## config.mk

```make
export PLATFORM = asap7
export DESIGN_NAME = arp_resolve_ctrl
export DESIGN_NICKNAME = d
export VERILOG_FILES = /design/src/rtl/arp_resolve_ctrl.sv
export SDC_FILE = /design/constraint.sdc
export NUM_CORES = 1
export LEC_CHECK = 0
export BUFFER_PORTS_ARGS = -buffer_cell BUFx2_ASAP7_75t_R
export CAP_MARGIN = 20
export CORE_MARGIN = 2
export CORE_UTILIZATION = 53
export CORNER = WC
export CTS_CLUSTER_SIZE = 28
export DETAILED_ROUTE_END_ITERATION = 10
export GPL_TIMING_DRIVEN = 1
export PLACE_DENSITY_LB_ADDON = 0.12
export SLEW_MARGIN = 20
export SYNTH_ARGS = -nofsm -noshare
export SYNTH_HDL_FRONTEND = slang
export SYNTH_SLANG_ARGS = --single-unit
```

## constraint.sdc

```tcl
# times in ps, capacitances in fF
create_clock -name i_sys_clk -period 750 [get_ports i_sys_clk]
set_input_delay 112.5 -clock i_sys_clk [delete_from_list [all_inputs] [get_ports i_sys_clk]]
set_output_delay 112.5 -clock i_sys_clk [all_outputs]
set_load 1 [all_outputs]
```

## src/rtl/arp_resolve_ctrl.sv

```systemverilog
// Next-hop MAC resolution sequencer: round-robin over two TX requesters, cache lookup,
// ARP request/timeout/retry on a miss, and forwarding of every received ARP reply to the cache.
module arp_resolve_ctrl #(
    parameter int unsigned TIMEOUT_CYCLES = 1000000,
    parameter int unsigned MAX_RETRY      = 3
) (
    input  logic        i_sys_clk,
    input  logic        i_rstn,
    input  logic        i_req0_valid,
    input  logic [31:0] i_req0_ip,
    input  logic        i_req1_valid,
    input  logic [31:0] i_req1_ip,
    output logic [1:0]  o_resp_valid,
    output logic        o_resp_hit,
    output logic [47:0] o_resp_mac,
    output logic        o_lookup_en,
    output logic [31:0] o_lookup_ip,
    input  logic        i_lookup_done,
    input  logic        i_lookup_result,
    input  logic [47:0] i_lookup_mac,
    output logic        o_cache_w_en,
    output logic [31:0] o_cache_w_ip,
    output logic [47:0] o_cache_w_mac,
    output logic        o_arp_req_valid,
    output logic [31:0] o_arp_req_ip,
    input  logic        i_arp_req_ready,
    input  logic        i_arp_rx_valid,
    input  logic [31:0] i_arp_rx_ip,
    input  logic [47:0] i_arp_rx_mac
);

    localparam logic [2:0] IDLE       = 3'd0;
    localparam logic [2:0] LOOKUP     = 3'd1;
    localparam logic [2:0] SEND_REQ   = 3'd2;
    localparam logic [2:0] WAIT_REPLY = 3'd3;
    localparam logic [2:0] RESPOND    = 3'd4;

    localparam int unsigned TW = $clog2(TIMEOUT_CYCLES);
    localparam int unsigned RW = $clog2(MAX_RETRY + 1);
    localparam logic [TW-1:0] TIMER_LAST = TW'(TIMEOUT_CYCLES - 1);
    localparam logic [RW-1:0] RETRY_MAX  = RW'(MAX_RETRY);

    logic [2:0]    state_q, state_d;
    logic          gnt_q, gnt_d;
    logic [31:0]   ip_q, ip_d;
    logic          rr_q, rr_d;
    logic [RW-1:0] retry_q, retry_d;
    logic [TW-1:0] timer_q, timer_d;
    logic          hit_q, hit_d;
    logic [47:0]   mac_q, mac_d;
    logic          block_q, block_d;
    logic          cw_en_q;
    logic [31:0]   cw_ip_q;
    logic [47:0]   cw_mac_q;

    logic rx_match;
    logic v0, v1, pick;

    always_comb begin
        state_d  = state_q;
        gnt_d    = gnt_q;
        ip_d     = ip_q;
        rr_d     = rr_q;
        retry_d  = retry_q;
        timer_d  = timer_q;
        hit_d    = hit_q;
        mac_d    = mac_q;
        block_d  = 1'b0;
        rx_match = i_arp_rx_valid && (i_arp_rx_ip == ip_q);
        // The requester just answered may still hold valid for one cycle; mask it out.
        v0       = i_req0_valid && !(block_q && !gnt_q);
        v1       = i_req1_valid && !(block_q && gnt_q);
        pick     = (v0 && v1) ? rr_q : v1;
        case (state_q)
            IDLE: begin
                if (v0 || v1) begin
                    gnt_d   = pick;
                    ip_d    = pick ? i_req1_ip : i_req0_ip;
                    rr_d    = ~pick;
                    state_d = LOOKUP;
                end
            end
            LOOKUP: begin
                if (rx_match) begin
                    hit_d   = 1'b1;
                    mac_d   = i_arp_rx_mac;
                    state_d = RESPOND;
                end else if (i_lookup_done && i_lookup_result) begin
                    hit_d   = 1'b1;
                    mac_d   = i_lookup_mac;
                    state_d = RESPOND;
                end else begin
                    retry_d = '0;
                    state_d = SEND_REQ;
                end
            end
            SEND_REQ: begin
                if (rx_match) begin
                    hit_d   = 1'b1;
                    mac_d   = i_arp_rx_mac;
                    state_d = RESPOND;
                end else if (i_arp_req_ready) begin
                    retry_d = retry_q + RW'(1);
                    timer_d = '0;
                    state_d = WAIT_REPLY;
                end
            end
            WAIT_REPLY: begin
                timer_d = timer_q + TW'(1);
                if (rx_match) begin
                    hit_d   = 1'b1;
                    mac_d   = i_arp_rx_mac;
                    state_d = RESPOND;
                end else if (timer_q == TIMER_LAST) begin
                    if (retry_q < RETRY_MAX) begin
                        state_d = SEND_REQ;
                    end else begin
                        hit_d   = 1'b0;
                        mac_d   = '0;
                        state_d = RESPOND;
                    end
                end
            end
            RESPOND: begin
                block_d = 1'b1;
                state_d = IDLE;
            end
            default: state_d = IDLE;
        endcase
    end

    always_ff @(posedge i_sys_clk or negedge i_rstn) begin
        if (!i_rstn) begin
            state_q <= IDLE;
            gnt_q   <= 1'b0;
            ip_q    <= '0;
            rr_q    <= 1'b0;
            retry_q <= '0;
            timer_q <= '0;
            hit_q   <= 1'b0;
            mac_q   <= '0;
            block_q <= 1'b0;
        end else begin
            state_q <= state_d;
            gnt_q   <= gnt_d;
            ip_q    <= ip_d;
            rr_q    <= rr_d;
            retry_q <= retry_d;
            timer_q <= timer_d;
            hit_q   <= hit_d;
            mac_q   <= mac_d;
            block_q <= block_d;
        end
    end

    always_ff @(posedge i_sys_clk or negedge i_rstn) begin
        if (!i_rstn) begin
            cw_en_q  <= 1'b0;
            cw_ip_q  <= '0;
            cw_mac_q <= '0;
        end else begin
            cw_en_q <= i_arp_rx_valid;
            if (i_arp_rx_valid) begin
                cw_ip_q  <= i_arp_rx_ip;
                cw_mac_q <= i_arp_rx_mac;
            end
        end
    end

    assign o_resp_valid    = (state_q == RESPOND) ? (gnt_q ? 2'b10 : 2'b01) : 2'b00;
    assign o_resp_hit      = (state_q == RESPOND) && hit_q;
    assign o_resp_mac      = (state_q == RESPOND) ? mac_q : '0;
    assign o_lookup_en     = (state_q == LOOKUP);
    assign o_lookup_ip     = (state_q == LOOKUP) ? ip_q : '0;
    assign o_arp_req_valid = (state_q == SEND_REQ);
    assign o_arp_req_ip    = (state_q == SEND_REQ) ? ip_q : '0;
    assign o_cache_w_en    = cw_en_q;
    assign o_cache_w_ip    = cw_ip_q;
    assign o_cache_w_mac   = cw_mac_q;

endmodule

```

### Word-level counts from Yosys, hierarchy flattened

Index checks and enable logic that the tools add are counted.

* reductions and logical operators: 21
* $add $sub $neg: 2
* bitwise operators: 1
* mux-type cells: 39
* eq/ne operators: 16
* $lt $le $gt $ge: 1

Operators by type and width (count)
* 48-bit 2-to-1 mux: 7
* 48-bit one-hot mux with 3 select lines: 1
* 32-bit 2-to-1 mux: 3
* 20-bit 2-to-1 mux: 2
* 20-bit one-hot mux with 2 select lines: 1
* 32-bit == test: 1
* 3-bit 2-to-1 mux: 8
* 20-bit by 1-bit adder with 20-bit output (second input constant): 1
* 20-bit == test (second input constant): 1
* 2-bit 2-to-1 mux: 6
* 3-bit one-hot mux with 4 select lines: 1
* 5-bit AND reduction: 2
* 1-bit logical AND: 8
* 1-bit 2-to-1 mux: 8
* 2-bit inequality test (second input constant): 4
* 3-bit by 2-bit == test with 1-bit output (second input constant): 2
* 3-bit by 1-bit inequality test with 1-bit output (second input constant): 2
* 3-bit inequality test (second input constant): 2
* 3-bit AND reduction: 2
* 2-bit by 1-bit inequality test with 1-bit output (second input constant): 2
* 2-bit one-hot mux with 2 select lines: 1
* 2-bit nonzero test: 2
* 3-bit by 1-bit == test with 1-bit output (second input constant): 1
* 3-bit == test (second input constant): 1
* other kinds (9): 11

* flip-flop bits (word level): 190
* output and inout bits: 198
* input port bits: 200
* word-level logic and storage cells: 92

### Logic depth before layout (Yosys ltp)

Gate-level depths: netlist of the first run.

* depth in word-level cells: 7
* gate-level depth with buffers: 12
* mapped depth without buffers: 7

### Worst setup path before layout of the first run

No wires, ideal clock.

* path type: in2reg
* start: in i_arp_rx_valid
* end: reg mac_q[0]
* data required time: 713.0 ps
* path buffers: 5
* stages on the path: 12
* arrival time: 584.3 ps
* setup slack: 128.7 ps
* setup time: 37.0 ps
* path through: BUFx2 -> INVx2 -> AO21x1 -> OR5x1 -> OR4x1 -> BUFx6f -> OA211x2 -> BUFx6f -> BUFx12f -> BUFx12f -> OA21x2 -> AOI21x1

* word-level cells in the longest chain between the ends: 3
* elaborated cells on any way between the ends: 9
* those cells by class: eq/ne (4); mux (3); reduce/logical (2)

Ends and longest elaborated chain
* start: declaration: RTL line 27 `input logic i_arp_rx_valid,`
* 1-bit logical AND (*): RTL line 69 `rx_match = i_arp_rx_valid && (i_arp_rx_ip == ip_q);`
* 3-bit inequality test (no line) (tied with other cells)
* 5-bit AND reduction (no line) or 48-bit one-hot mux with 3 select lines (tied branches)
* end signal: assignment: RTL line 151 `mac_q <= mac_d;`
* end: declaration: RTL line 50 `logic [47:0] mac_q, mac_d;`

Every way passes the cells marked *; elsewhere a longest branch is shown, timed or not.
A chain may end at the register's enable or synchronous reset.

### Worst setup path in the final report of the first run

* start: reg state_q[0]
* end: out o_resp_mac[12]

* word-level cells in the longest chain between the ends: 2

Ends and longest elaborated chain
* start: declaration: RTL line 43 `logic [2:0] state_q, state_d;`
* start signal: assignment: RTL line 144 `state_q <= state_d;`
* 3-bit == test: RTL line 172 `assign o_resp_mac = (state_q == RESPOND) ? mac_q : '0;`
* 48-bit 2-to-1 mux: RTL line 172
* end: declaration: RTL line 15 `output logic [47:0] o_resp_mac,`

Every way passes these cells.

==> results by group, run 1 <==
CTS
  • CTS tree: built
  • H-Tree Depth: 4
  • Clock transition at the registers of the reported paths: 29 ps
  • CTS sink cnt: 190
  • Cts bufs inserted: 17
  • Worst skew pair latency: 129 ps
  • Clock root cell: BUFx4
  • CTS max path bufs: 2

Critical path
  • Critical path type: reg -> out
  • CP Max Fanout: 27
  • Critical Path RT: 638 ps
  • Arrival @ worst endpoint: 600 ps
  • Slowest stage delay, CP: 125 ps
  • Worst setup EP type: output port
  • CP Cell Sequence: INVx1 > OR3x1 > BUFx6f > NOR2x1 > BUFx2
  • CP max stage cell: OR3x1
  • Crit path launch type: register

Logic synthesis
  • Cell accounting for the most synthesized area: DFFASRHQNx1
  • Seq cells post-synth: 190
  • Sequential fraction of the synthesis area: 45.4%
  • Ys async rst share: 100%
  • Synthesized instance count: 1077
  • Largest cells by area after synthesis: DFFASRHQNx1 (45%), AOI22x1 (7.6%), NOR2x1 (6.6%), AND2x2 (5.2%), AO21x1 (4.9%)
  • Top-count cell post-synth: DFFASRHQNx1
  • Syn. warnings: 1
  • Top FF cell, synth: DFFASRHQNx1
  • Post-synth cell types: 37
  • Syn_area_per_cell: 0.147 um2
  • Cell Area, Synth: 159 um2
  • Share of the synthesized area in the top cell type: 45.4%
  • Top post-synthesis cells by count: DFFASRHQNx1 (190), NOR2x1 (120), INVx1 (110)

STA
  • Clock Skews: 10.1 ps
  • Max-slew headroom: between 20% and 30%
  • Final setup vio count: 0
  • Post-layout min period: 713 ps
  • Period utilization: 95.1%
  • Final WS setup: about 37 ps
  • Fin. Hold Viols: 0
  • Hold Slack: roughly 5.9 ps
  • RSZ-0062 raised after global routing: no
  • Worst-margin pin slew: 233 ps
  • Max Freq: 1.40 GHz
  • Setup Total Neg Slack: 0 ps
  • Final Max Tran Viols: 0

GRT
  • Global route total overflow: 0
  • Tot GR Track Use: 11.9%
  • Largest net degree at the start of global routing: 82
  • Global-route wire length before repair: 6.86 mm
  • Vias in the first global route: 11588

Place
  • Dpl ws: 74.8 ps
  • DPL Wire Length: 3.62 mm
  • Placer Congestion: around 0.6
  • Port bufs: 397

Route
  • Vias: 12643
  • DR iter-0 viols: roughly 360
  • DRT antenna net count: 0
  • WL final: 4.59 mm
  • First-pass detailed-route iteration total: 4
  • Average routed wire per standard cell: about 2.6 um
  • Vias/cell: 7.19
  • DRC: 0

Cells and area
  • Share of layout cells above drive strength 1: 40.5%
  • Fin nets: 1820
  • Reg area: approximately 70 um2
  • Footprint of the multi-input gates: 73.0 um2
  • Filler cells: 1654
  • ANT cells: 0
  • P&R area growth vs syn: 25.7%

Run
  • Maxcap violations: 0

Floorplan
  • Die H: 21.3 um
  • Die ar.: between 400 and 500 um2
  • Row count: 63
  • Core area: ~290 um2
  • Io pins: 398
  • Die Span X: 21.3 um
  • Initial core utilization: between 50% and 60%

Min path
  • Tightest Hold Check Type: in -> async

Power
  • Clock Power Share: 16.6%
  • Sw frac: 41.9%
  • Cell Pwr Density: 5580 mW/mm2
  • Internal power: 0.644 mW
  • Leakage: 2000 nW
  • Max rail drop VDD: 2.37 mV
  • Sw Pwr: 0.465 mW
  • Comb power frac: slightly below 50%
  • Seq pwr share: 34.2%

Run status
  • Status: finished clean
state kept, by name, summed over array words and instances, names as in the netlist:
register,count
mac_q,48
o_cache_w_mac,48
ip_q,32
o_cache_w_ip,32
timer_q,20
state_q,3
retry_q,2
block_q,1
gnt_q,1
hit_q,1
o_cache_w_en,1
rr_q,1
area by class of cell:
class,count,share of cell area (%)
Clock buffer,22,2.11
Clock inverter,10,0.476
Inverter,111,2.46
Multi-Input combinational cell,681,36.7
Sequential cell,190,36.2
Tap cell,126,1.84
Tie cell,190,4.17
Timing Repair Buffer,429,16.1
repair_timing:
action,in CTS,in global routing
hold buffers,1,0
hold endpoints to repair,11,0
gates resized for setup,0,0
setup buffers,0,0
per-layer routing:
layer,part of all wire (%),global-route usage [%],vias up,wire [um]
M1,-,-,4528,-
M2,33,24.6,6793,1500
M3,45,22.4,1056,2050
M4,17,7.85,260,759
M5,6.0,4.11,4,276
M6,0,0,2,0
M7,0.13,0.160,-,6
layout by cell type, fill, tap and decap left out, types with 2 or more instances in the layout:
cell type / n
OR2x2: 9
OA211x2: 12
BUFx10: 18
OR3x1: 17
INVx5: 4
AO21x1: 89
OR4x1: 8
AOI21x1: 52
INVx4: 5
TIEHIx1: 190
BUFx8: 3
AND4x1: 10
DFFASRHQNx1: 190
AOI22x1: 83
BUFx2: 409
NAND3x1: 3
OR5x1: 6
OA22x2: 2
INVx1: 110
AND3x1: 16
AND5x1: 4
BUFx6f: 6
OAI21x1: 16
OAI22x1: 34
XOR2x2: 23
OA21x2: 53
AO22x1: 4
AND2x2: 95
NOR2x1: 120
NAND2x1: 17
BUFx3: 10
AO31x2: 2
BUFx5: 4
power by group through the flow:
stage	combinational, mW	clock [mW]	sequential (mW)
2_1_floorplan	0.466	0	0.361
3_3_place_gp	0.541	0	0.382
3_5_place_dp	0.546	0	0.383
4_1_cts	0.547	0.186	0.379
5_1_grt	0.575	0.193	0.384
6_report	0.547	0.185	0.380
worst paths after layout:
check,startpoint,to,slack [ps],cells past startpoint
worst max register to register,ip_q[8]$_DFFE_PN0P_,mac_q[24]$_DFFE_PN0P_,69,8
min in group i_sys_clk,i_req1_ip[2],ip_q[2]$_DFFE_PN0P_,11,3
worst max-delay path,state_q[0]$_DFFE_PN0P_,o_resp_mac[12],37,5
worst min register to register,hit_q$_DFFE_PN0P_,hit_q$_DFFE_PN0P_,84,1
max in group asynchronous,i_rstn,mac_q[16]$_DFFE_PN0P_,494,3
worst min-delay path,i_rstn,o_cache_w_mac[15]$_DFFE_PN0P_,6,2
cells by family after synthesis:
logic type      synth area share [%]
compound gates                  26.2
flops                           45.4
xor+xnor                        2.33
simple gates                    17.5
buf+inv                         8.48
other cells                   0.0276
critical path, delay by kind of cell (launching register included):
family / cells / cell delay, ps
buffers and inverters: 3 / 179
AND/OR/NAND/NOR: 2 / 158
flip-flops: 1 / 115
through the flow:
stage	area (um2)	total power [mW]	utilization (%)	cells
finish	199	1.11	68.0	1759
global route	199	1.15	68.0	1759
CTS	199	1.11	68.0	1759
detailed placement	194	0.929	66.2	1726
global placement	194	0.923	66.2	1726
floorplan	167	0.827	-	1266
Power figures use the tool's default switching activity.
==> run 2, diff against run 1 <==
- PLACE_DENSITY: unset -> 0.89
- PLACE_DENSITY_LB_ADDON: 0.12 -> unset
==> run 2 against run 1 <==
Core utilization increased by 0.32 points. Routed wire length increased by 2.1%. Sequential share of layout area is 0.17 points lower. Critical path type unchanged. Largest power group unchanged.
==> results by group, run 2 (synthesized netlist as in run 1, its figures left out) <==
Run status
  • Status: finished clean

Power
  • Leakage: 2010 nW (+0.85%)
  • Max rail drop VDD: 2.32 mV (-2.0%)
  • Cell Pwr Density: 5610 mW/mm2 (+0.65%)

Critical path
  • Crit path launch type: register
  • Arrival @ worst endpoint: 594 ps (-6 ps)
  • Levels on crit path: 5 (unchanged)
  • Critical Path RT: 638 ps (about the same)
  • CP Max Fanout: 30 (+11%)
  • R2R cell count: 8 (unchanged)
  • CP Cell Sequence: INVx1 > OR3x1 > BUFx6f > NOR2x1 > BUFx2
  • Slowest stage delay, CP: 126 ps (about the same)
  • Critical path type: reg -> out
  • Worst path top cell family by delay: buffers and inverters
  • Critical path buffer and inverter count: 3 (unchanged)
  • CP max stage cell: OR3x1
  • Worst setup EP type: output port

Route
  • Vias/cell: 7.48 (+4.0%)
  • M4 WL: 876 um (+15%)
  • WL final: 4.69 mm (+2.1%)
  • Routed M2 length: 1.42 mm (-5.3%)
  • First-pass detailed-route iteration total: 4 (unchanged)
  • DRT antenna net count: 0 (unchanged)
  • DR iter-0 viols: 385 (+8.5%)
  • Average routed wire per standard cell: 2.67 um (+2.1%)
  • Vias: 13150 (+4.0%)
  • DRC: 0 (unchanged)
  • M3 WL post-DR: 2.11 mm (+2.7%)

Floorplan
  • Core area: 293 um2 (unchanged)
  • Die ar.: 454 um2 (unchanged)
  • Die Span X: 21.3 um (unchanged)
  • Io pins: 398 (unchanged)
  • Initial core utilization: 54.1% (unchanged)
  • Die H: 21.3 um (unchanged)
  • Row count: 63 (unchanged)

Cells and area
  • Most frequent cells in the layout: BUFx2 (406), DFFASRHQNx1 (190), TIEHIx1 (190), NOR2x1 (120), INVx1 (110)
  • Share of layout cells above drive strength 1: 40.5% (unchanged)
  • Fin nets: 1820 (unchanged)
  • ANT cells: 0 (unchanged)
  • Filler cells: 1425 (-14%)
  • Commonest non-fill, non-tap cell in the layout: BUFx2
  • Fin util: 68.3% (+0.32 points)
  • P&R area growth vs syn: 26.2%

Min path
  • Tightest Hold Check Type: in -> async

STA
  • Final setup vio count: 0 (unchanged)
  • Fin. Hold Viols: 0 (unchanged)
  • Max Freq: 1.41 GHz (+0.85%)
  • Hold Slack: 11.1 ps (+5.24 ps)
  • Worst-margin pin slew: 238 ps (+4.29 ps)
  • Clock Skews: 9.99 ps (-0.146 ps)
  • Final WS setup: 43.1 ps (+5.98 ps)
  • Setup Total Neg Slack: 0 ps (unchanged)
  • Max-slew headroom: 25.7% (-1.3 points)
  • Period utilization: 94.3% (-0.80 points)
  • Final Max Tran Viols: 0 (unchanged)
  • Post-layout min period: 707 ps (-5.98 ps)
  • RSZ-0062 raised after global routing: no

CTS
  • Clock transition at the registers of the reported paths: 29 ps (about the same)
  • CTS tree: built
  • Setup bufs post-CTS: 0 (unchanged)
  • H-Tree Depth: 4 (unchanged)
  • CTS max path bufs: 2 (unchanged)
  • Clock root cell: BUFx4
  • Cts bufs inserted: 17 (unchanged)
  • CTS sink cnt: 190 (unchanged)
  • Hold Buf Count CTS: 0 (-1)
  • PostCTS Resize Cnt: 0 (unchanged)
  • Worst skew pair latency: 129 ps (about the same)

Place
  • Dpl ws: 93.8 ps (+19.0 ps)
  • Placer Congestion: 0.614 (+0.87%)
  • Port bufs: 397 (unchanged)
  • DPL Wire Length: 3.72 mm (+2.7%)

GRT
  • Largest net degree at the start of global routing: 83 (+1.2%)
  • Vias in the first global route: 11846 (+2.2%)
  • Global route total overflow: 0 (unchanged)
  • Tot GR Track Use: 12.1% (+0.20 points)
  • Global-route wire length before repair: 6.98 mm (+1.8%)

Run
  • Maxcap violations: 0 (unchanged)
run 2: metal layers:
layer	up-vias	global-route usage, %
M1	4528	-
M6	0	0
M5	2	4.59
M2	6982	25.5
M7	-	0
M4	274	7.24
M3	1364	22.7
run 2: report_power, final:
part	switching [mW]	leakage, nW	total [mW]	internal (mW)
Clock	0.0926	99.7	0.183	0.0908
Sequential	0.0756	450	0.383	0.307
Combinational	0.309	1460	0.557	0.246
run 2: area by class of cell:
class                           instances  area [um2]  area share [%]
Inverter                              111        4.90            2.45
Sequential cell                       190        72.0            36.0
Clock buffer                           20        3.82            1.91
Multi-Input combinational cell        681        73.0            36.5
Tap cell                              126        3.67            1.84
Timing Repair Buffer                  429        32.7            16.3
Clock inverter                         12        1.69           0.845
Tie cell                              190        8.31            4.15
run 2: path summary, 6_finish.rpt:
| kind | from | end | slack, ps |
|---|---|---|---|
| worst max register to register | ip_q[5]$_DFFE_PN0P_ | mac_q[15]$_DFFE_PN0P_ | 90 |
| max in group asynchronous | i_rstn | o_cache_w_mac[9]$_DFFE_PN0P_ | 483 |
| min in group i_sys_clk | i_lookup_mac[33] | mac_q[33]$_DFFE_PN0P_ | 11 |
| worst min-delay path | i_rstn | o_cache_w_mac[8]$_DFFE_PN0P_ | 11 |
| worst max-delay path | state_q[0]$_DFFE_PN0P_ | o_resp_mac[0] | 43 |
| worst min register to register | hit_q$_DFFE_PN0P_ | hit_q$_DFFE_PN0P_ | 88 |
run 2: through the flow:
stage | area (um2) | instances | power [mW]
floorplan | 167 | 1266 | 0.827
global placement | 194 | 1722 | 0.922
detailed placement | 195 | 1726 | 0.938
CTS | 200 | 1758 | 1.12
global route | 200 | 1759 | 1.16
finish | 200 | 1759 | 1.12
